This run uses the ASAP7 PDK with modified .lib files. The gates' delay, capacitance and power values were changed, so the results differ from those of the original ASAP7. The other PDK files (.lef, .gds, wire RC) are unchanged.

==> config.mk <==
export PLATFORM = asap7
export DESIGN_NAME = writeback_arbiter
export DESIGN_NICKNAME = d
export VERILOG_FILES = /design/src/rtl/register_file_pkg.sv /design/src/rtl/sync_fifo.sv /design/src/rtl/writeback_arbiter.sv
export SDC_FILE = /design/constraint.sdc
export NUM_CORES = 1
export LEC_CHECK = 0
export BC_NLDM_LIB_FILES = /design/modified/asap7sc7p5t_AO_RVT_FF_nldm_211120.lib /design/modified/asap7sc7p5t_INVBUF_RVT_FF_nldm_220122.lib /design/modified/asap7sc7p5t_OA_RVT_FF_nldm_211120.lib /design/modified/asap7sc7p5t_SIMPLE_RVT_FF_nldm_211120.lib /design/modified/asap7sc7p5t_SEQ_RVT_FF_nldm_220123.lib
export BUFFER_PORTS_ARGS = -buffer_cell BUFx2_ASAP7_75t_R
export CAP_MARGIN = 20
export CORE_UTILIZATION = 55
export CORNER = BC
export CTS_CLUSTER_DIAMETER = 40
export DETAILED_ROUTE_END_ITERATION = 8
export PLACE_DENSITY = 0.86
export SETUP_SLACK_MARGIN = 40.0
export SLEW_MARGIN = 25
export SYNTH_ARGS = -nofsm -noshare
export SYNTH_HDL_FRONTEND = slang
export SYNTH_SLANG_ARGS = --single-unit
==> constraint.sdc <==
# times in ps, capacitances in fF
create_clock -name clock -period 745 [get_ports clock]
set_clock_uncertainty 20 [all_clocks]
set_input_delay 149 -clock clock [delete_from_list [all_inputs] [get_ports clock]]
set_output_delay 149 -clock clock [all_outputs]
set_load 1 [all_outputs]
==> src/rtl/register_file_pkg.sv <==
// Shared register-file types: default widths, address/word typedefs and
// the writeback request carried through the long-latency result buffer.
package register_file_pkg;

  localparam int RF_DATA_WIDTH = 32;
  localparam int RF_ADDR_WIDTH = 5;

  typedef logic [RF_ADDR_WIDTH-1:0] reg_addr_t;
  typedef logic [RF_DATA_WIDTH-1:0] word_t;

  typedef struct packed {
    reg_addr_t address;
    word_t     data;
  } wb_req_t;

endpackage

==> src/rtl/sync_fifo.sv <==
// Small synchronous FIFO holding long-latency writeback requests.
// Push when full and pop when empty are ignored; full/empty/count are
// derived from the registered occupancy only.
module sync_fifo
  import register_file_pkg::*;
#(
  parameter int DEPTH = 4,
  parameter int WIDTH = $bits(wb_req_t)
) (
  input  logic                     clock,
  input  logic                     reset,
  input  logic                     push,
  input  logic                     pop,
  input  logic [WIDTH-1:0]         din,
  output logic [WIDTH-1:0]         dout,
  output logic                     full,
  output logic                     empty,
  output logic [$clog2(DEPTH):0]   count
);

  localparam int PW = $clog2(DEPTH);

  logic [PW-1:0]    rd_ptr_q, rd_ptr_d;
  logic [PW-1:0]    wr_ptr_q, wr_ptr_d;
  logic [PW:0]      count_q, count_d;
  logic [WIDTH-1:0] mem_q [DEPTH];
  logic [WIDTH-1:0] mem_d [DEPTH];
  logic             do_push_s;
  logic             do_pop_s;

  assign full      = (count_q == (PW+1)'(DEPTH));
  assign empty     = (count_q == (PW+1)'(0));
  assign count     = count_q;
  assign dout      = mem_q[rd_ptr_q];
  assign do_push_s = push && !full;
  assign do_pop_s  = pop && !empty;

  // Next-state for storage, pointers and occupancy.
  always_comb begin
    mem_d    = mem_q;
    wr_ptr_d = wr_ptr_q;
    rd_ptr_d = rd_ptr_q;
    if (do_push_s) begin
      mem_d[wr_ptr_q] = din;
      wr_ptr_d        = wr_ptr_q + PW'(1);
    end else begin
      wr_ptr_d = wr_ptr_q;
    end
    if (do_pop_s) begin
      rd_ptr_d = rd_ptr_q + PW'(1);
    end else begin
      rd_ptr_d = rd_ptr_q;
    end
    case ({do_push_s, do_pop_s})
      2'b10:   count_d = count_q + (PW+1)'(1);
      2'b01:   count_d = count_q - (PW+1)'(1);
      default: count_d = count_q;
    endcase
  end

  // State registers; reset empties the buffer and clears stale entries.
  always_ff @(posedge clock or posedge reset) begin
    if (reset) begin
      rd_ptr_q <= PW'(0);
      wr_ptr_q <= PW'(0);
      count_q  <= (PW+1)'(0);
      for (int i = 0; i < DEPTH; i++) begin
        mem_q[i] <= WIDTH'(0);
      end
    end else begin
      rd_ptr_q <= rd_ptr_d;
      wr_ptr_q <= wr_ptr_d;
      count_q  <= count_d;
      mem_q    <= mem_d;
    end
  end

endmodule

==> src/rtl/writeback_arbiter.sv <==
// Register-file write port arbiter: the ALU result always wins, otherwise
// the oldest buffered long-latency result is written. Also tracks pending
// long-latency destinations for decode hazard checks and stalls the ALU
// when buffered results have waited too long.
module writeback_arbiter
  import register_file_pkg::*;
#(
  parameter int DATA_WIDTH   = RF_DATA_WIDTH,
  parameter int ADDR_WIDTH   = RF_ADDR_WIDTH,
  parameter int FIFO_DEPTH   = 4,
  parameter int STARVE_LIMIT = 8
) (
  input  logic                  clock,
  input  logic                  reset,
  input  logic                  alu_valid,
  input  logic [ADDR_WIDTH-1:0] alu_address,
  input  logic [DATA_WIDTH-1:0] alu_data,
  output logic                  alu_stall,
  input  logic                  mdu_valid,
  output logic                  mdu_ready,
  input  logic [ADDR_WIDTH-1:0] mdu_address,
  input  logic [DATA_WIDTH-1:0] mdu_data,
  input  logic                  issue_valid,
  input  logic [ADDR_WIDTH-1:0] issue_address,
  input  logic [ADDR_WIDTH-1:0] rs,
  input  logic [ADDR_WIDTH-1:0] rt,
  output logic                  rs_busy,
  output logic                  rt_busy,
  output logic [ADDR_WIDTH-1:0] writeback_address,
  output logic [DATA_WIDTH-1:0] writeback_data,
  output logic                  writeback_enable
);

  localparam int NUM_REGS = 2 ** ADDR_WIDTH;
  localparam int REQ_W    = ADDR_WIDTH + DATA_WIDTH;
  localparam int FCW      = $clog2(FIFO_DEPTH) + 1;
  localparam int CNT_W    = $clog2(STARVE_LIMIT) + 1;

  logic                  fifo_full_s;
  logic                  fifo_empty_s;
  logic [FCW-1:0]        fifo_count_s;
  logic [REQ_W-1:0]      fifo_head_s;
  logic [ADDR_WIDTH-1:0] head_addr_s;
  logic [DATA_WIDTH-1:0] head_data_s;
  logic                  push_s;
  logic                  pop_s;

  logic [ADDR_WIDTH-1:0] wb_addr_q, wb_addr_d;
  logic [DATA_WIDTH-1:0] wb_data_q, wb_data_d;
  logic                  wb_en_q, wb_en_d;
  logic [NUM_REGS-1:0]   busy_q, busy_d;
  logic [CNT_W-1:0]      starve_q, starve_d;
  logic                  stall_q, stall_d;

  // mdu_ready depends only on current occupancy, so a same-cycle pop
  // never opens a slot for a push when the buffer is full.
  assign push_s      = mdu_valid && !fifo_full_s;
  assign pop_s       = !alu_valid && !fifo_empty_s;
  assign head_addr_s = fifo_head_s[REQ_W-1:DATA_WIDTH];
  assign head_data_s = fifo_head_s[DATA_WIDTH-1:0];

  sync_fifo #(
    .DEPTH (FIFO_DEPTH),
    .WIDTH (REQ_W)
  ) u_fifo (
    .clock (clock),
    .reset (reset),
    .push  (push_s),
    .pop   (pop_s),
    .din   ({mdu_address, mdu_data}),
    .dout  (fifo_head_s),
    .full  (fifo_full_s),
    .empty (fifo_empty_s),
    .count (fifo_count_s)
  );

  // Source selection; writes to register 0 are consumed but not enabled.
  always_comb begin
    wb_en_d   = 1'b0;
    wb_addr_d = wb_addr_q;
    wb_data_d = wb_data_q;
    if (alu_valid) begin
      wb_en_d   = (alu_address != ADDR_WIDTH'(0));
      wb_addr_d = alu_address;
      wb_data_d = alu_data;
    end else if (pop_s) begin
      wb_en_d   = (head_addr_s != ADDR_WIDTH'(0));
      wb_addr_d = head_addr_s;
      wb_data_d = head_data_s;
    end else begin
      wb_en_d = 1'b0;
    end
  end

  // Pending-destination scoreboard: pop clears, issue sets (set wins).
  always_comb begin
    busy_d = busy_q;
    if (pop_s) begin
      busy_d[head_addr_s] = 1'b0;
    end else begin
      busy_d = busy_q;
    end
    if (issue_valid) begin
      busy_d[issue_address] = 1'b1;
    end else begin
      busy_d = busy_d;
    end
    busy_d[0] = 1'b0;
  end

  // Starvation tracking: count non-draining cycles with data buffered.
  always_comb begin
    if ((fifo_count_s == FCW'(0)) || pop_s) begin
      starve_d = CNT_W'(0);
    end else if (starve_q != CNT_W'(STARVE_LIMIT - 1)) begin
      starve_d = starve_q + CNT_W'(1);
    end else begin
      starve_d = starve_q;
    end
    if (pop_s) begin
      stall_d = 1'b0;
    end else if (starve_q == CNT_W'(STARVE_LIMIT - 1)) begin
      stall_d = 1'b1;
    end else begin
      stall_d = stall_q;
    end
  end

  // All arbiter state; reset drops pending bits and writeback outputs.
  always_ff @(posedge clock or posedge reset) begin
    if (reset) begin
      wb_addr_q <= ADDR_WIDTH'(0);
      wb_data_q <= DATA_WIDTH'(0);
      wb_en_q   <= 1'b0;
      busy_q    <= NUM_REGS'(0);
      starve_q  <= CNT_W'(0);
      stall_q   <= 1'b0;
    end else begin
      wb_addr_q <= wb_addr_d;
      wb_data_q <= wb_data_d;
      wb_en_q   <= wb_en_d;
      busy_q    <= busy_d;
      starve_q  <= starve_d;
      stall_q   <= stall_d;
    end
  end

  assign writeback_address = wb_addr_q;
  assign writeback_data    = wb_data_q;
  assign writeback_enable  = wb_en_q;
  assign alu_stall         = stall_q;
  assign mdu_ready         = !fifo_full_s;
  assign rs_busy           = busy_q[rs] && (rs != ADDR_WIDTH'(0));
  assign rt_busy           = busy_q[rt] && (rt != ADDR_WIDTH'(0));

endmodule

==> asap7_excerpts/config.mk <==
# Excerpt of asap7/config.mk
# The design's config.mk overrides what is set with ?=.
export DONT_USE_CELLS          = *x1p*_ASAP7* *xp*_ASAP7*
export DONT_USE_CELLS          += SDF* ICG*
export PLACE_DENSITY ?= 0.60
export MIN_ROUTING_LAYER       ?= M2
export MIN_CLK_ROUTING_LAYER   ?= M4
export MAX_ROUTING_LAYER       ?= M7
==> asap7_excerpts/tech.lef <==
# Excerpt of asap7/lef/asap7_tech_1x_201209.lef
LAYER M2
  TYPE ROUTING ;
  DIRECTION HORIZONTAL ;
  WIDTH 0.018 ;
  PITCH 0.045 0.036 ;
END M2
LAYER M3
  TYPE ROUTING ;
  DIRECTION VERTICAL ;
  PITCH 0.036 ;
  WIDTH 0.018 ;
END M3
LAYER M4
  TYPE ROUTING ;
  DIRECTION HORIZONTAL ;
  PITCH 0.048 ;
  WIDTH 0.024 ;
END M4
LAYER M5
  TYPE ROUTING ;
  DIRECTION VERTICAL ;
  PITCH 0.048 ;
  WIDTH 0.024 ;
END M5
LAYER M6
  TYPE ROUTING ;
  DIRECTION HORIZONTAL ;
  PITCH 0.064 ;
  WIDTH 0.032 ;
END M6
LAYER M7
  TYPE ROUTING ;
  DIRECTION VERTICAL ;
  PITCH 0.064 ;
  WIDTH 0.032 ;
  TYPE ROUTING ;
  DIRECTION VERTICAL ;
END M7
# Excerpt of asap7/lef/asap7sc7p5t_28_R_1x_220121a.lef
SITE asap7sc7p5t
  CLASS CORE ;
  SIZE 0.054 BY 0.270 ;
END asap7sc7p5t
==> asap7_excerpts/setRC.tcl <==
# Excerpt of asap7/setRC.tcl
# kohm/um and fF/um, for estimates until the routed wires are extracted.
set_layer_rc -layer M2 -resistance 4.62311E-02 -capacitance 1.84542E-01
set_layer_rc -layer M3 -resistance 3.63251E-02 -capacitance 1.53955E-01
set_layer_rc -layer M4 -resistance 2.03083E-02 -capacitance 1.89434E-01
set_layer_rc -layer M5 -resistance 1.93005E-02 -capacitance 1.71593E-01
set_layer_rc -layer M6 -resistance 1.18619E-02 -capacitance 1.76146E-01
set_layer_rc -layer M7 -resistance 1.25311E-02 -capacitance 1.47030E-01
set_wire_rc -signal -resistance 3.23151E-02 -capacitance 1.73323E-01
set_wire_rc -clock -resistance 5.13971E-02 -capacitance 1.44549E-01
==> asap7_excerpts/modified/cells.lib <==
/* modified .lib: these are not the original PDK's values */
/* Excerpt of the modified library that the flow read. It holds, for a selection of cell families,
   the type with the most total area after synthesis (run 1). It also covers part of the worst setup
   path after synthesis (run 1). Some of that path's arcs have their delay table, with only the
   index points near the path's slews and loads. Where several tables fit an arc's edges, the
   slowest sets its delay; tables that set no delay on this path are left out. The other tables are
   samples, cut to their first index points. All files have the units and conditions of the first.
   Everything else is left out. */
/* /design/modified/asap7sc7p5t_AO_RVT_FF_nldm_211120.lib (modified) */
library (asap7sc7p5t_AO_RVT_FF_nldm_211120) {
  delay_model : table_lookup;
  capacitive_load_unit (1,ff);
  leakage_power_unit : "1pW";
  time_unit : "1ps";
  voltage_unit : "1V";
  nom_voltage : 0.77;
  lu_table_template (delay_template_7x7_x1) {
    variable_1 : input_net_transition;
    variable_2 : total_output_net_capacitance;
  }
  cell (AO21x1_ASAP7_75t_R) {
    area : 0.08748;
    leakage_power () {
      value : 49.2091;
    }
    pin (Y) {
      direction : output;
      function : "(A1 * A2) + (B)";
      max_capacitance : 46.08;
      timing () {
        related_pin : "B";
        timing_sense : positive_unate;
        timing_type : combinational;
        when : "(!A1 * A2)";
        cell_fall (delay_template_7x7_x1) {
          index_1 ("5, 10, 20");
          index_2 ("0.72, 1.44");
          values ( \
            "18.4327, 21.1177", \
            "19.8039, 22.491", \
            "22.3728, 25.0867" \
          );
        }
      }
    }
    pin (A1) {
      direction : input;
      capacitance : 0.595208;
      rise_capacitance : 0.595208;
      fall_capacitance : 0.587133;
    }
    pin (A2) {
      direction : input;
      capacitance : 0.608806;
      rise_capacitance : 0.608806;
      fall_capacitance : 0.608641;
    }
    pin (B) {
      direction : input;
      capacitance : 0.609084;
      rise_capacitance : 0.601745;
      fall_capacitance : 0.609084;
    }
  }
}
/* /design/modified/asap7sc7p5t_INVBUF_RVT_FF_nldm_220122.lib (modified) */
library (asap7sc7p5t_INVBUF_RVT_FF_nldm_211120) {
  lu_table_template (delay_template_7x7_x1) {
    variable_1 : input_net_transition;
    variable_2 : total_output_net_capacitance;
  }
  cell (BUFx2_ASAP7_75t_R) {
    area : 0.0729;
    leakage_power () {
      value : 51.3174;
    }
    pin (Y) {
      direction : output;
      function : "A";
      max_capacitance : 92.16;
      timing () {
        related_pin : "A";
        timing_sense : positive_unate;
        timing_type : combinational;
        cell_fall (delay_template_7x7_x1) {
          index_1 ("5, 10, 20, 40");
          index_2 ("5.76, 11.52, 23.04, 46.08");
          values ( \
            "30.1026, 40.8627, 61.7236, 103.239", \
            "32.5985, 43.3554, 64.2394, 105.741", \
            "37.4609, 48.1523, 69.0249, 110.554", \
            "45.2312, 56.063, 76.9623, 118.457" \
          );
        }
      }
    }
    pin (A) {
      direction : input;
      capacitance : 0.623205;
      rise_capacitance : 0.623205;
      fall_capacitance : 0.622842;
    }
  }
  cell (INVx1_ASAP7_75t_R) {
    area : 0.04374;
    leakage_power () {
      value : 28.3761;
    }
    pin (Y) {
      direction : output;
      function : "!A";
      max_capacitance : 46.08;
      timing () {
        related_pin : "A";
        timing_sense : negative_unate;
        timing_type : combinational;
        cell_rise (delay_template_7x7_x1) {
          index_1 ("5, 10, 20");
          index_2 ("0.72, 1.44, 2.88");
          values ( \
            "5.92027, 8.17137, 12.5794", \
            "7.60503, 10.0883, 14.4764", \
            "9.98929, 13.2878, 18.4854" \
          );
        }
      }
    }
    pin (A) {
      direction : input;
      capacitance : 0.656367;
      rise_capacitance : 0.656331;
      fall_capacitance : 0.656367;
    }
  }
}
/* /design/modified/asap7sc7p5t_OA_RVT_FF_nldm_211120.lib (modified) */
library (asap7sc7p5t_OA_RVT_FF_nldm_211120) {
  lu_table_template (delay_template_7x7_x1) {
    variable_1 : input_net_transition;
    variable_2 : total_output_net_capacitance;
  }
  power_lut_template (power_template_7x7_x1) {
    variable_1 : input_transition_time;
    variable_2 : total_output_net_capacitance;
  }
  cell (OA211x2_ASAP7_75t_R) {
    area : 0.11664;
    pin (Y) {
      direction : output;
      function : "(A1 * B * C) + (A2 * B * C)";
      max_capacitance : 92.16;
      timing () {
        related_pin : "A2";
        timing_sense : positive_unate;
        timing_type : combinational;
        cell_fall (delay_template_7x7_x1) {
          index_1 ("40, 80");
          index_2 ("1.44, 2.88");
          values ( \
            "53.543, 58.1305", \
            "67.5149, 72.3836" \
          );
        }
      }
    }
    pin (A1) {
      direction : input;
      capacitance : 0.551989;
      rise_capacitance : 0.547372;
      fall_capacitance : 0.551989;
    }
    pin (A2) {
      direction : input;
      capacitance : 0.581827;
      rise_capacitance : 0.581468;
      fall_capacitance : 0.581827;
    }
    pin (B) {
      direction : input;
      capacitance : 0.445757;
      rise_capacitance : 0.445757;
      fall_capacitance : 0.438897;
    }
    pin (C) {
      direction : input;
      capacitance : 0.456206;
      rise_capacitance : 0.456206;
      fall_capacitance : 0.447925;
    }
  }
  cell (OA21x2_ASAP7_75t_R) {
    area : 0.10206;
    leakage_power () {
      value : 82.8751;
    }
    pin (Y) {
      direction : output;
      function : "(A1 * B) + (A2 * B)";
      max_capacitance : 92.16;
      internal_power () {
        related_pin : "B";
        when : "(!A1 * A2)";
        rise_power (power_template_7x7_x1) {
          index_1 ("5, 10, 20");
          index_2 ("1.44, 2.88, 5.76");
          values ( \
            "0.205623, 0.215139, 0.225743", \
            "0.200036, 0.20892, 0.220087", \
            "0.195532, 0.201889, 0.205805" \
          );
        }
      }
    }
    pin (A1) {
      direction : input;
      capacitance : 0.630724;
      rise_capacitance : 0.622322;
      fall_capacitance : 0.630724;
    }
    pin (A2) {
      direction : input;
      capacitance : 0.66146;
      rise_capacitance : 0.66146;
      fall_capacitance : 0.661389;
    }
    pin (B) {
      direction : input;
      capacitance : 0.649047;
      rise_capacitance : 0.649047;
      fall_capacitance : 0.641837;
    }
  }
}
/* /design/modified/asap7sc7p5t_SIMPLE_RVT_FF_nldm_211120.lib (modified) */
library (asap7sc7p5t_SIMPLE_RVT_FF_nldm_250407) {
  lu_table_template (delay_template_7x7) {
    variable_1 : input_net_transition;
    variable_2 : total_output_net_capacitance;
  }
  power_lut_template (power_template_7x7) {
    variable_1 : input_transition_time;
    variable_2 : total_output_net_capacitance;
  }
  cell (AND4x1_ASAP7_75t_R) {
    area : 0.10206;
    pin (Y) {
      direction : output;
      function : "(A * B * C * D)";
      max_capacitance : 46.08;
      timing () {
        related_pin : "C";
        timing_sense : positive_unate;
        timing_type : combinational;
        cell_fall (delay_template_7x7) {
          index_1 ("10, 20");
          index_2 ("0.72, 1.44, 2.88");
          values ( \
            "22.3557, 25.666, 31.6407", \
            "27.2583, 30.6127, 36.6279" \
          );
        }
      }
    }
    pin (A) {
      direction : input;
      capacitance : 0.651014;
      rise_capacitance : 0.649824;
      fall_capacitance : 0.651014;
    }
    pin (B) {
      direction : input;
      capacitance : 0.60772;
      rise_capacitance : 0.60772;
      fall_capacitance : 0.597283;
    }
    pin (C) {
      direction : input;
      capacitance : 0.60599;
      rise_capacitance : 0.60599;
      fall_capacitance : 0.594626;
    }
    pin (D) {
      direction : input;
      capacitance : 0.623755;
      rise_capacitance : 0.623755;
      fall_capacitance : 0.61167;
    }
  }
  cell (AND5x1_ASAP7_75t_R) {
    area : 0.11664;
    cell_leakage_power : 48.3619;
    leakage_power () {
      value : 48.3619;
    }
    pin (Y) {
      direction : output;
      function : "(A * B * C * D * E)";
      max_capacitance : 368.64;
    }
    pin (A) {
      direction : input;
      capacitance : 0.560123;
      rise_capacitance : 0.558275;
      fall_capacitance : 0.560123;
    }
    pin (B) {
      direction : input;
      capacitance : 0.515829;
      rise_capacitance : 0.515829;
      fall_capacitance : 0.505799;
    }
    pin (C) {
      direction : input;
      capacitance : 0.51443;
      rise_capacitance : 0.51443;
      fall_capacitance : 0.503506;
    }
    pin (D) {
      direction : input;
      capacitance : 0.514111;
      rise_capacitance : 0.514111;
      fall_capacitance : 0.502588;
    }
    pin (E) {
      direction : input;
      capacitance : 0.554801;
      rise_capacitance : 0.554801;
      fall_capacitance : 0.542418;
    }
  }
  cell (NAND2x1_ASAP7_75t_R) {
    area : 0.08748;
    cell_leakage_power : 63.5298;
    leakage_power () {
      value : 63.5298;
    }
    pin (Y) {
      direction : output;
      function : "(!A) + (!B)";
      max_capacitance : 46.08;
      timing () {
        related_pin : "A";
        timing_sense : negative_unate;
        timing_type : combinational;
        cell_rise (delay_template_7x7) {
          index_1 ("5, 10, 20");
          index_2 ("0.72, 1.44, 2.88");
          values ( \
            "12.7181, 16.0018, 22.3849", \
            "15.4061, 18.7094, 25.136", \
            "20.1627, 24.0931, 30.773" \
          );
        }
      }
      internal_power () {
        related_pin : "B";
        rise_power (power_template_7x7) {
          index_1 ("5, 10");
          index_2 ("0.72, 1.44");
          values ( \
            "0.32115, 0.351121", \
            "0.292908, 0.318911" \
          );
        }
      }
    }
    pin (A) {
      direction : input;
      capacitance : 1.18688;
      rise_capacitance : 1.18688;
      fall_capacitance : 1.14984;
    }
    pin (B) {
      direction : input;
      capacitance : 1.1886;
      rise_capacitance : 1.18683;
      fall_capacitance : 1.1886;
    }
  }
  cell (NOR2x1_ASAP7_75t_R) {
    area : 0.08748;
    cell_leakage_power : 38.992;
    leakage_power () {
      value : 38.992;
    }
    pin (Y) {
      direction : output;
      function : "(!A * !B)";
      max_capacitance : 46.08;
      timing () {
        related_pin : "A";
        timing_sense : negative_unate;
        timing_type : combinational;
        cell_rise (delay_template_7x7) {
          index_1 ("5, 10");
          index_2 ("0.72, 1.44");
          values ( \
            "7.82545, 10.0042", \
            "9.23107, 11.4793" \
          );
        }
      }
    }
    pin (A) {
      direction : input;
      capacitance : 1.40538;
      rise_capacitance : 1.35805;
      fall_capacitance : 1.40538;
    }
    pin (B) {
      direction : input;
      capacitance : 1.42441;
      rise_capacitance : 1.42441;
      fall_capacitance : 1.42188;
    }
  }
  cell (OR3x1_ASAP7_75t_R) {
    area : 0.08748;
    cell_leakage_power : 64.798;
    leakage_power () {
      value : 64.798;
    }
    pin (Y) {
      direction : output;
      function : "(A) + (B) + (C)";
      max_capacitance : 46.08;
    }
    pin (A) {
      direction : input;
      capacitance : 0.790971;
      rise_capacitance : 0.790971;
      fall_capacitance : 0.789485;
    }
    pin (B) {
      direction : input;
      capacitance : 0.741956;
      rise_capacitance : 0.727767;
      fall_capacitance : 0.741956;
    }
    pin (C) {
      direction : input;
      capacitance : 0.781984;
      rise_capacitance : 0.766127;
      fall_capacitance : 0.781984;
    }
  }
  cell (OR5x1_ASAP7_75t_R) {
    area : 0.11664;
    pin (Y) {
      direction : output;
      function : "(A) + (B) + (C) + (D) + (E)";
      max_capacitance : 46.08;
      timing () {
        related_pin : "E";
        timing_sense : positive_unate;
        timing_type : combinational;
        cell_fall (delay_template_7x7) {
          index_1 ("5, 10");
          index_2 ("0.72, 1.44");
          values ( \
            "34.6591, 38.1517", \
            "35.5783, 39.0622" \
          );
        }
      }
    }
    pin (A) {
      direction : input;
      capacitance : 0.686481;
      rise_capacitance : 0.686481;
      fall_capacitance : 0.684178;
    }
    pin (B) {
      direction : input;
      capacitance : 0.632198;
      rise_capacitance : 0.618412;
      fall_capacitance : 0.632198;
    }
    pin (C) {
      direction : input;
      capacitance : 0.629774;
      rise_capacitance : 0.615318;
      fall_capacitance : 0.629774;
    }
    pin (D) {
      direction : input;
      capacitance : 0.630265;
      rise_capacitance : 0.614686;
      fall_capacitance : 0.630265;
    }
    pin (E) {
      direction : input;
      capacitance : 0.679595;
      rise_capacitance : 0.663024;
      fall_capacitance : 0.679595;
    }
  }
  cell (TIEHIx1_ASAP7_75t_R) {
    area : 0.04374;
    cell_leakage_power : 0.830252;
    leakage_power () {
      value : 0.830252;
    }
    pin (H) {
      direction : output;
      function : "1";
    }
  }
  cell (XNOR2x2_ASAP7_75t_R) {
    area : 0.16038;
    cell_leakage_power : 71.0079;
    leakage_power () {
      value : 71.0079;
    }
    pin (Y) {
      direction : output;
      function : "(A * B) + (!A * !B)";
      max_capacitance : 92.16;
      timing () {
        related_pin : "A";
        timing_sense : non_unate;
        timing_type : combinational;
        cell_rise (delay_template_7x7) {
          index_1 ("5, 10, 20");
          index_2 ("1.44, 2.88");
          values ( \
            "36.9088, 40.9448", \
            "38.9654, 43.011", \
            "42.565, 46.6054" \
          );
        }
      }
    }
    pin (A) {
      direction : input;
      capacitance : 1.24458;
      rise_capacitance : 1.2372;
      fall_capacitance : 1.24458;
    }
    pin (B) {
      direction : input;
      capacitance : 1.16649;
      rise_capacitance : 1.16649;
      fall_capacitance : 1.05595;
    }
  }
}
/* /design/modified/asap7sc7p5t_SEQ_RVT_FF_nldm_220123.lib (modified) */
library (asap7sc7p5t_SEQ_RVT_FF_nldm_220123) {
  lu_table_template (delay_template_7x7) {
    variable_1 : input_net_transition;
    variable_2 : total_output_net_capacitance;
  }
  power_lut_template (passive_power_template_7x1) {
    variable_1 : input_transition_time;
  }
  cell (DFFASRHQNx1_ASAP7_75t_R) {
    area : 0.37908;
    leakage_power () {
      value : 112.496;
    }
    pin (QN) {
      direction : output;
      function : "IQN";
      max_capacitance : 46.08;
      timing () {
        related_pin : "CLK";
        timing_sense : non_unate;
        timing_type : rising_edge;
        cell_rise (delay_template_7x7) {
          index_1 ("5, 10, 20");
          index_2 ("0.72, 1.44, 2.88");
          values ( \
            "46.1799, 50.5947, 57.8817", \
            "48.0738, 52.5012, 59.7917", \
            "51.4585, 55.8865, 63.1764" \
          );
        }
      }
    }
    pin (CLK) {
      direction : input;
      capacitance : 0.518247;
      rise_capacitance : 0.518247;
      fall_capacitance : 0.518047;
      internal_power () {
        when : "(!D * !RESETN * !SETN * !QN)";
        rise_power (passive_power_template_7x1) {
          index_1 ("5, 10");
          values ( \
            "0.38802, 0.382406" \
          );
        }
      }
    }
    pin (D) {
      direction : input;
      capacitance : 0.642132;
      rise_capacitance : 0.642132;
      fall_capacitance : 0.639126;
    }
    pin (RESETN) {
      direction : input;
      capacitance : 0.826996;
      rise_capacitance : 0.826996;
      fall_capacitance : 0.824312;
    }
    pin (SETN) {
      direction : input;
      capacitance : 1.19939;
      rise_capacitance : 1.19697;
      fall_capacitance : 1.19939;
    }
    ff (IQN,IQNN) {
      clear : "!SETN";
      clocked_on : "CLK";
      next_state : "!D";
      preset : "!RESETN";
    }
  }
}
The following results are with the modified .lib, not the original.
# Word level (Yosys, flattened, before mapping)
# Index checks and enable logic that the tools add are counted.
# totals
input_bits,94
regBits,229
# classes
muxes,27
bitwise,5
eq_ne,5
reduce_logical,22
order_cmp,9
add_sub_neg,5
# op_table
cell,count
$bwmux W148,1
$mux W32,4
$mux W37,3
$bmux W37 S2,1
$demux W37 S2,1
$and A32 B32 Y32,1
$not A32 Y32,1
$or A32 B32 Y32,1
$lt A5 B6 Y1 const B,4
$reduce_bool A5 Y1,4
$bmux W1 S5,2
$demux W1 S5,2
$ge A5 B1 Y1 const B,2
$mux W5,2
$logic_and A1 B1 Y1,9
$mux W1,8
$mux W4,2
$reduce_bool A2 Y1,4
$ge A3 B3 Y1 const B,2
$not A2 Y3,2
$pmux W3 S2,1
$add A2 B1 Y2 const B,2
$add A4 B1 Y4 const B,1
$eq A4 B3 Y1 const B,1
10 further kinds,12

# Longest topological paths before layout
# Gate-level depths: netlist (run 1).
# logic_depth
ltp_word,13
ltp_mapped,8
mapped_depth_nobuf,5

# Cells and area by module
# A second synthesis (run 1) with hierarchy kept.
# unflattened
cells_unflattened,1349
hier_area_um2,184.962
# by_module_without_submodules
module,cells_per_inst,area_per_inst_um2,seq_area_each_um2,n_inst
sync_fifo,817,118.069,58.757,1
writeback_arbiter,532,66.893,28.052,1

# Worst setup path after synthesis (run 1)
# Ideal clock, no wire load.
# synth_path
path_type,input to output
startpoint,in rs[1]
endpoint,out rs_busy
t_arrival_ps,368.0
t_required_ps,576.0
stages,6
setup_slack_ps,208.0
cell_sequence,BUFx2 BUFx2 OA211x2 AO21x1 OR5x1 AND4x1
# synth_between
elab_chain_cells,3
# synth_rtl
item,line,rtl
start: declaration,writeback_arbiter.sv:25,"input logic [ADDR_WIDTH-1:0] rs,"
$bmux W1 S5,writeback_arbiter.sv:153,assign rs_busy = busy_q[rs] && (rs != ADDR_WIDTH'(0));
$mux W1 (implied by the code),writeback_arbiter.sv:153,
$logic_and A1 B1 Y1 *,writeback_arbiter.sv:153,
end: declaration,writeback_arbiter.sv:27,"output logic rs_busy,"
# Every way passes the cells marked *; elsewhere a longest branch is shown, timed or not. The select of a mux whose other input is x is not followed.

# Worst setup path in the final report (run 1)
# layout_path
startpoint,in rt[1]
endpoint,out rt_busy
# layout_between
elab_chain_cells,3
# layout_rtl
item,line,rtl
start: declaration,writeback_arbiter.sv:26,"input logic [ADDR_WIDTH-1:0] rt,"
$bmux W1 S5,writeback_arbiter.sv:154,assign rt_busy = busy_q[rt] && (rt != ADDR_WIDTH'(0));
$mux W1 (implied by the code),writeback_arbiter.sv:154,
$logic_and A1 B1 Y1 *,writeback_arbiter.sv:154,
end: declaration,writeback_arbiter.sv:28,"output logic rt_busy,"
# Marked as above.

# The excerpt's cells in the synthesized netlist (run 1)
# synth_cells_by_type
cell_type,count,area_um2
DFFASRHQNx1,229,86.809
NAND2x1,246,21.520
OA21x2,156,15.921
OA211x2,120,13.997
INVx1,156,6.823
AO21x1,55,4.811
BUFx2,62,4.520
OR3x1,39,3.412
OR5x1,18,2.100
AND5x1,17,1.983
NOR2x1,20,1.750
XNOR2x2,7,1.123
AND4x1,3,0.306
TIEHIx1,1,0.044
types not in the excerpt (19),142,16.417
total,1271,181.536

# Slew, load and delay along the worst setup path after synthesis (run 1)
# Ideal clock, no wire load.
# synth_path_start
path_type,input to output
port_arrival_ps,149.0
# synth_arcs
cell_type,pins,edges,input_transition_ps,fanout,load_fF,arc_delay_ps
BUFx2,A->Y,fall->fall,0.0,9,7.35,30.6
BUFx2,A->Y,fall->fall,32.7,10,11.87,53.8
OA211x2,A2->Y,fall->fall,50.2,1,0.61,54.4
AO21x1,B->Y,fall->fall,15.2,1,0.68,21.0
OR5x1,E->Y,fall->fall,8.8,1,0.59,34.7
AND4x1,C->Y,fall->fall,11.7,1,1.00,24.5
# synth_path_end
t_arrival_ps,368.0
t_required_ps,576.0
setup_slack_ps,208.0

The following results are with the modified .lib, not the original.
==> results of run 1 <==
critical path, cell delays in order:
cell	delay, ps
BUFx2	66
INVx1	38
OA211x2	65
OA21x2	30
OR4x1	28
AND4x1	23
BUFx2	24
registers in the layout, indices dropped and copies added, names as in the netlist:
| signal | count |
|---|---|
| u_fifo.wr_ptr_q | 2 |
| u_fifo.rd_ptr_q | 2 |
| busy_q | 31 |
| u_fifo.mem_q | 148 |
| alu_stall | 1 |
| writeback_address | 5 |
| starve_q | 4 |
| u_fifo.count | 3 |
| writeback_data | 32 |
| writeback_enable | 1 |
placed cells by master, fill, tap and decap left out, drive strengths merged:
cell / count
OR4: 12
AO21: 55
NAND2: 249
TIEHI: 229
OR5: 18
INV: 158
OA211: 120
AO221: 1
NOR2: 21
AND3: 17
OAI22: 3
DFFASRHQN: 229
AND5: 17
OAI21: 17
OA21: 156
AO222: 8
BUF: 198
OR3: 39
AO32: 7
AOI211: 2
AO22: 8
AND2: 14
AO211: 4
XNOR2: 7
AND4: 3
AOI21: 2
OR2: 5
power breakdown:
part	internal [mW]	total (mW)	switching (mW)	leakage (nW)
Clock	0.204	0.372	0.167	3.48
Sequential	0.930	1.12	0.186	16.5
Combinational	0.635	1.23	0.599	50.3
final cells by class:
class                   instances  area [µm²]  share of cell area
multi-input cells             785        79.3               0.385
inverters                     157        6.91              0.0335
clock buffers                  45        6.81              0.0330
repair buffers                153        12.2              0.0594
tie cells                     229        10.0              0.0486
well taps                     132        3.85              0.0187
flip-flops and latches        229        86.8               0.421
clock inverters                 1       0.117            0.000566
cell families (layout without fill, tap and decap cells):
group,Yosys count,count (layout),synth area share
compound gates,383,383,0.232
xor+xnor,7,7,0.00618
simple gates,395,395,0.198
buf+inv,256,356,0.0851
other cells,1,229,0.000241
flops,229,229,0.478
Yosys cell counts, types with 10 or more instances:
cell / n
AO21x1: 55
AND3x1: 17
OR4x1: 12
DFFASRHQNx1: 229
BUFx6f: 10
BUFx3: 19
AND5x1: 17
NOR2x1: 20
INVx1: 156
OA211x2: 120
OR5x1: 18
NAND2x1: 246
OA21x2: 156
OAI21x1: 17
AND2x2: 14
BUFx2: 62
OR3x1: 39
metrics by stage:
step                utilization  hold WS (ps)
global route              0.639          25.7
global placement          0.615          30.3
floorplan                     -          28.2
detailed placement        0.616          30.7
CTS                       0.637          29.2
finish                    0.639          27.9
final timing paths:
kind / start / depth (start not counted) / slack, ps / end
max: rt[1] / 7 / 146 / rt_busy
min: reset / 2 / 28 / writeback_data[21]
max reg2reg: u_fifo.rd_ptr_q[0] / 5 / 257 / busy_q[9]
min reg2reg: alu_stall / 1 / 31 / alu_stall
max in group asynchronous: reset / 3 / 509 / u_fifo.mem_q[79]
min in group clock: alu_stall / 1 / 31 / alu_stall
per-layer routing:
layer / GRT usage / share of wire / vias up / wire length, µm
M1: - / - / 4714 / -
M2: 0.269 / 0.34 / 7049 / 1280
M4: 0.0262 / 0.13 / 110 / 504
M6: 0 / 0 / 0 / 0
M3: 0.219 / 0.49 / 984 / 1820
M7: 0 / 0 / - / 0
M5: 0.0282 / 0.038 / 0 / 143
==> flow_summary.yaml, run 1 <==
hold_path:
  min-delay-path-class: "input pin to async pin"
place:
  place_area_um2: 199
  dp_slack_ps: 149
  io_buffer_count: 135
  dp_hpwl_um: 2470
  place.gp.congestion: 0.558
  post-place-cells: 1683
drt:
  drc_errors: 0
  vias: 12900
  drt-pass1-iter-count: 6
  post_drt_via_cell_ratio: 7.43
  wl_um: 3750
  wl_per_cell_um: 2.17
  ant_nets: 0
  initialDrtViolationCount: 427
layout:
  antenna_cells: 0
  final_nets: 1675
  fin_cells: 1731
  syn_to_final_growth_pct: 13.5
  drive_gt1_frac: 0.326
  fillers: 1613
  fin_area_um2: 206
clock_network:
  cts_resized: 0
  clock_sinks: 229
  cts_tree: "done"
  post-cts-setup-buffers: 0
  cts_root_buf: "BUFx4"
  htreeDepth: 1
  clk_pin_slew_worst_paths_ps: 21
  insertion_delay_ps: 123
  cts_buffers: 26
  clockBufferDepth: 3
  cts_hold_buf: 0
timing:
  hold_viol: 0
  fmax_mhz: 1670
  fin_tns_setup_ps: 0
  worst_pin_slew_ps: 227
  worst_slack_ps: 146
  min_period_over_period: 0.804
  layout_min_cycle_time_ps: 599
  setup_viol: 0
  rsz0062_at_grt: "false"
  slew_viol_final: 0
  slew_headroom: 0.289
synth:
  synth_top_area_share: 0.478
  synth_top_area_cell: "DFFASRHQNx1"
  synth_cell_types: 33
  syn_inst: 1271
  synth_ff_type: "DFFASRHQNx1"
  yosys_warnings: 1
  synthArstFlopShare: 1.00
  netlist_area_um2: 182
  netlist_top_cells_area: "DFFASRHQNx1 48%, NAND2x1 12%, OA21x2 8.8%, OA211x2 7.7%, INVx1 3.8%"
  syn_area_per_cell_um2: 0.143
  ys_seq_area_frac: 0.478
  ys_ff_latch: 229
worst_setup_path:
  end_kind: "output pin"
  arrival_ps: 430
  startpoint_type: "input pin"
  crit_type: "input pin to output pin"
  crit_fanout: 26
  cp.required_ps: 576
global_routing:
  grt_usage: 0.110
  grt_max_degree: 70
  first_global_vias: 11500
  overflow: 0
  grt_pass1_wl_um: 5950
floorplanning:
  ios: 136
  die-area_um2: 407
  initial_core_util: 0.563
  std_cell_rows: 66
  chipHeight_um: 20.2
  core_area_um2: 322
  die_w_um: 20.2
pwr:
  irDropWorstVdd_v: 0.00404
  leakagePower_nw: 70.3
  finalPower_mw: 2.72
  powerDensity_mw_per_mm2: 13200
run_status:
  status: "finished clean"
flow_run:
  maxCapViolCount: 0
No activity file was read; power rests on OpenSTA's default activity.
==> run 2, diff against run 1 <==
ABC_AREA = 1   (was not set)
PLACE_DENSITY = 0.88   (was 0.86)
clock period = 530 ps   (was 745 ps; I/O delays follow)
The following results are with the modified .lib, not the original.
==> flow_summary.yaml, run 2 <==
run_status:
  status: "finished clean"
synth:
  synth_cell_types: 30
  synth_top_area_share: 0.454
  netlist_top_cells_area: "DFFASRHQNx1 45%, NOR2x1 8.9%, AOI21x1 8.3%, OA21x2 5.3%, OR2x2 5.0%"
  ys_ff_latch: 229
  netlist_area_um2: 191
  ys_seq_area_frac: 0.454
  syn_area_per_cell_um2: 0.144
  yosys_warnings: 1
  synthTopCellsByCount: "229 x DFFASRHQNx1, 195 x NOR2x1, 136 x AOI21x1"
  synth_top_area_cell: "DFFASRHQNx1"
  synth.most_common_cell: "DFFASRHQNx1"
  syn_inst: 1331
  synth_ff_type: "DFFASRHQNx1"
  synthArstFlopShare: 1.00
pwr:
  power_frac_seq: 0.401
  p_sw_frac: 0.378
  irDropWorstVdd_v: 0.00595
  p_int_mw: 2.47
  leakagePower_nw: 72.6
  finalPower_mw: 3.97
  clock_power_share: 0.126
  powerDensity_mw_per_mm2: 17700
  p_sw_mw: 1.50
  power.share.combinational: 0.472
global_routing:
  overflow: 0
  grt_max_degree: 88
  grt_use_m4: 0.0220
  grt.busiest_layer: "M2"
  grt_usage: 0.109
  grt_pass1_wl_um: 6210
  m2_usage: 0.247
  m3_usage: 0.236
  first_global_vias: 12500
drt:
  post_drt_via_cell_ratio: 6.94
  ant_nets: 0
  drc_errors: 0
  wl_um: 3910
  initialDrtViolationCount: 362
  vias: 13300
  wl_per_cell_um: 2.04
  drt-pass1-iter-count: 4
floorplanning:
  ios: 136
  core_area_um2: 341
  std_cell_rows: 68
  chipHeight_um: 20.7
  die_w_um: 20.7
  die-area_um2: 427
  initial_core_util: 0.561
worst_setup_path:
  reg2reg_slack_ps: 120
  crit_chain: "INVx1, NAND2x1, NAND2x1, AOI21x1, INVx1, NAND2x1, AOI22x1, BUFx2"
  cp.required_ps: 404
  cp.depth: 8
  crit_path_top_delay_cell: "DFFASRHQNx1"
  end_kind: "output pin"
  r2r-end: "u_fifo.mem_q[81]"
  cpMostUsedCell: "NAND2x1"
  startpoint_type: "register"
  cp_num_buf_inv: 3
  reg2reg_from: "u_fifo.count[2]"
  cp-endpoint: "rt_busy"
  arrival_ps: 337
  r2r_cells: 7
  startpoint: "busy_q[12]"
  crit_type: "register to output pin"
  crit_fanout: 2
  slowest_delay_ps: 63
  crit_family: "simple AND/OR/NAND/NOR gates"
clock_network:
  cts_buffers: 25
  cts_resized: 0
  clockBufferDepth: 3
  cts_tree: "done"
  insertion_delay_ps: 124
  clock_sinks: 229
  clk_pin_slew_worst_paths_ps: 22
  htreeDepth: 1
  cts_root_buf: "BUFx4"
timing:
  fin_tns_setup_ps: 0
  slew_viol_final: 0
  worst_pin_slew_ps: 248
  whs_ps: 5.98
  setup_viol: 0
  worst_slack_ps: 66.6
  fmax_mhz: 2160
  hold_viol: 0
  slew_headroom: 0.225
  min_period_over_period: 0.874
  rsz0062_at_grt: "false"
  layout_min_cycle_time_ps: 463
layout:
  largest_reg_flops: 148
  syn_to_final_growth_pct: 17.1
  antenna_cells: 0
  top_register: "u_fifo.mem_q"
  fillers: 1683
  final_common_cell: "BUFx2"
  final_nets: 1861
  drive_gt1_frac: 0.349
  fin_area_um2: 224
  mostFrequentLayoutCells: "239 x BUFx2, 229 x DFFASRHQNx1, 229 x TIEHIx1"
hold_path:
  min_from: "alu_data[1]"
  holdPathStages: 4
  min-delay-path-class: "input pin to register"
place:
  io_buffer_count: 135
  place_area_um2: 209
  dp_hpwl_um: 2640
  place.gp.congestion: 0.569
  dp_slack_ps: 70.6
flow_run:
  maxCapViolCount: 0
## run 2: per-layer routing
layer / vias up / wire length (µm)
M1: 5021 / -
M2: 7281 / 1310
M3: 889 / 2050
M4: 131 / 424
M5: 0 / 131
M6: 0 / 0
M7: - / 0
## run 2: worst min-delay path by stage
| stage | to | slack (ps) |
|---|---|---|
| 4_1_cts | writeback_data[8] | 0.05 |
| 2_1_floorplan | u_fifo.count[2] | 38 |
| 5_1_grt | u_fifo.mem_q[62] | 0.2 |
| 3_3_place_gp | writeback_data[28] | 40 |
| 3_5_place_dp | writeback_data[28] | 40 |
| 6_report | writeback_data[1] | 6 |
## run 2: what timing repair did
| action | CTS | global route |
|---|---|---|
| hold buffers | 69 | 29 |
| setup buffers | 0 | 0 |
| setup endpoints to repair | 0 | 0 |
| endpoints found under the hold margin | 201 | 48 |
## run 2: stage by stage
stage,instances,util
floorplan,1559,-
global placement,1774,0.614
detailed placement,1774,0.614
CTS,1886,0.648
global route,1919,0.657
finish,1919,0.657
## run 2: cell families after synthesis
logic type,synth area share
DFF,0.454
AOI/OAI and AO/OA,0.258
other,0.000229
and+or+nand+nor,0.204
buffers and inverters,0.0798
xor gates and xnor gates,0.00419
## run 2: power groups by stage
stage	logic [mW]	clock network (mW)	registers [mW]
4_1_cts	1.85	0.503	1.59
6_report	1.87	0.502	1.59
3_5_place_dp	1.84	0	1.61
3_3_place_gp	1.81	0	1.61
5_1_grt	1.95	0.527	1.61
2_1_floorplan	1.65	0	1.59
## run 2: final cells by class
type	count	area, µm²	area share
Multi-Input combinational cell	884	89.3	0.399
Sequential cell	229	86.8	0.387
Timing Repair Buffer	264	21.3	0.0949
Tie cell	229	10.0	0.0447
Clock buffer	40	6.17	0.0275
Inverter	134	6.01	0.0268
Tap cell	136	3.97	0.0177
Clock inverter	3	0.510	0.00228
## run 2: worst min-delay path, delay by kind of cell
| family | cells | cell delay, ps |
|---|---|---|
| AOI/OAI and AO/OA | 2 | 35 |
| buffers and inverters | 2 | 23 |
==> run 3, diff against run 2 <==
--- a/config.mk
+++ b/config.mk
@@ -6,13 +6,13 @@
 export NUM_CORES = 1
 export LEC_CHECK = 0
-export ABC_AREA = 1
+export ABC_AREA = 0
 export BC_NLDM_LIB_FILES = /design/modified/asap7sc7p5t_AO_RVT_FF_nldm_211120.lib /design/modified/asap7sc7p5t_INVBUF_RVT_FF_nldm_220122.lib /design/modified/asap7sc7p5t_OA_RVT_FF_nldm_211120.lib /design/modified/asap7sc7p5t_SIMPLE_RVT_FF_nldm_211120.lib /design/modified/asap7sc7p5t_SEQ_RVT_FF_nldm_220123.lib
 export BUFFER_PORTS_ARGS = -buffer_cell BUFx2_ASAP7_75t_R
 export CAP_MARGIN = 20
-export CORE_UTILIZATION = 55
+export CORE_UTILIZATION = 54
 export CORNER = BC
 export CTS_CLUSTER_DIAMETER = 40
 export DETAILED_ROUTE_END_ITERATION = 8
-export PLACE_DENSITY = 0.88
+export PLACE_DENSITY = 0.78
 export SETUP_SLACK_MARGIN = 40.0
 export SLEW_MARGIN = 25
==> constraint.sdc (replaced) <==
# times in ps, capacitances in fF
create_clock -name clock -period 530 [get_ports clock]
set_clock_uncertainty 20 [all_clocks]
set_input_delay 79.5 -clock clock [delete_from_list [all_inputs] [get_ports clock]]
set_output_delay 79.5 -clock clock [all_outputs]
set_load 1 [all_outputs]
The following results are with the modified .lib, not the original.
==> flow_summary.yaml, run 3 (synthesis gave the netlist of run 1 again) <==
timing:
  setup_viol: 0
  fin_tns_setup_ps: 0
  hold_viol: 0
  slew_viol_final: 0
  min_period_over_period: 0.897
  slew_headroom: 0.344
  fmax_mhz: 2100
  worst_pin_slew_ps: 210
  layout_min_cycle_time_ps: 475
  rsz0062_at_grt: "false"
clock_network:
  cts_resized: 0
  cts_hold_buf: 138
  post-cts-setup-buffers: 0
  cts_root_buf: "BUFx4"
  clock_sinks: 229
  cts_tree: "done"
  clk_pin_slew_worst_paths_ps: 21
  cts_buffers: 26
  insertion_delay_ps: 123
  clockBufferDepth: 3
  htreeDepth: 1
place:
  place.gp.congestion: 0.565
  io_buffer_count: 135
  post-place-cells: 1690
  place_area_um2: 199
  dp_hpwl_um: 2470
run_status:
  status: "finished clean"
drt:
  wl_m2_um: 1300
  wl_per_cell_um: 2.06
  initialDrtViolationCount: 396
  vias: 13400
  post_drt_via_cell_ratio: 7.14
  m4_length_um: 476
  drt-pass1-iter-count: 4
  wl_um: 3860
  m3_length_um: 1970
  ant_nets: 0
  drc_errors: 0
layout:
  final_nets: 1817
  largest_reg_flops: 148
  top_register: "u_fifo.mem_q"
  antenna_cells: 0
  ff_latch_area_um2: 86.8
  mostFrequentLayoutCells: "278 x BUFx2, 246 x NAND2x1, 229 x DFFASRHQNx1, 229 x TIEHIx1, 156 x OA21x2"
  fin_area_um2: 217
  fillers: 1695
  multi_input_comb_area_um2: 79.3
  syn_to_final_growth_pct: 19.5
  drive_gt1_frac: 0.381
  fin_cells: 1876
  final_common_cell: "BUFx2"
pwr:
  leakagePower_nw: 74.2
  power_frac_seq: 0.405
  irDropWorstVdd_v: 0.00519
  powerDensity_mw_per_mm2: 17900
  power.share.combinational: 0.449
  p_sw_frac: 0.349
  p_sw_mw: 1.35
  p_int_mw: 2.53
  clock_power_share: 0.146
hold_path:
  min-delay-path-class: "input pin to register"
floorplanning:
  die-area_um2: 414
  die_w_um: 20.3
  core_area_um2: 331
  std_cell_rows: 67
  ios: 136
  chipHeight_um: 20.3
  initial_core_util: 0.548
global_routing:
  first_global_vias: 12400
  grt_pass1_wl_um: 6200
  grt_max_degree: 90
  overflow: 0
  grt_usage: 0.113
worst_setup_path:
  crit_path_top_delay_cell: "DFFASRHQNx1"
  crit_type: "register to output pin"
  cp.required_ps: 431
  cp_num_buf_inv: 1
  crit_chain: "NAND2x1, OA211x2, OA21x2, OR4x1, AND4x1, BUFx2"
  crit_fanout: 3
  crit_family: "compound AO/OA/AOI/OAI gates"
  end_kind: "output pin"
  slowest_delay_ps: 73
  startpoint_type: "register"
  arrival_ps: 376
flow_run:
  maxCapViolCount: 0
run 3: worst paths after layout:
kind	start	to	slack [ps]	depth (start not counted)
max	busy_q[3]	rt_busy	55	6
min	alu_address[2]	writeback_address[2]	6	4
max reg2reg	u_fifo.rd_ptr_q[0]	busy_q[3]	93	6
min reg2reg	alu_stall	alu_stall	32	1
max in group asynchronous	reset	u_fifo.mem_q[79]	322	6
min in group asynchronous	reset	writeback_data[20]	16	5
run 3: final cells by class:
| cell class | count | area share |
|---|---|---|
| Clock buffer | 44 | 0.0340 |
| Clock inverter | 3 | 0.00128 |
| Inverter | 157 | 0.0320 |
| Multi-Input combinational cell | 785 | 0.365 |
| Sequential cell | 229 | 0.400 |
| Tap cell | 134 | 0.0180 |
| Tie cell | 229 | 0.0462 |
| Timing Repair Buffer | 295 | 0.103 |
run 3: through the flow:
| step | util | power, mW | setup WS, ps | hold slack, ps |
|---|---|---|---|---|
| 4_1_cts | 0.655 | 3.88 | 53.2 | 0.999 |
| 5_1_grt | 0.655 | 4.00 | 44.4 | 0.0502 |
| 2_1_floorplan | - | 3.12 | 132 | 28.2 |
| 3_3_place_gp | 0.601 | 3.27 | 79.3 | 31.0 |
| 3_5_place_dp | 0.601 | 3.30 | 78.5 | 31.0 |
| 6_report | 0.655 | 3.88 | 54.8 | 6.47 |
run 3: layer usage:
| metal | track usage | vias up | part of all wire |
|---|---|---|---|
| M1 | - | 4999 | - |
| M2 | 0.267 | 7329 | 0.34 |
| M3 | 0.240 | 948 | 0.51 |
| M4 | 0.0223 | 112 | 0.12 |
| M5 | 0.0212 | 0 | 0.029 |
| M6 | 0 | 0 | 0 |
| M7 | 0 | - | 0 |
run 3: power groups by stage:
stage / clock network (mW) / registers (mW) / logic (mW)
after floorplan: 0 / 1.55 / 1.56
after global placement: 0 / 1.59 / 1.68
after detailed placement: 0 / 1.59 / 1.70
after CTS: 0.570 / 1.57 / 1.74
after global routing: 0.592 / 1.59 / 1.82
final: 0.568 / 1.57 / 1.74
run 3: worst min-delay path, stage by stage:
cell and delay [ps]:
BUFx2 17, BUFx2 22, BUFx2 21, AO222x2 26
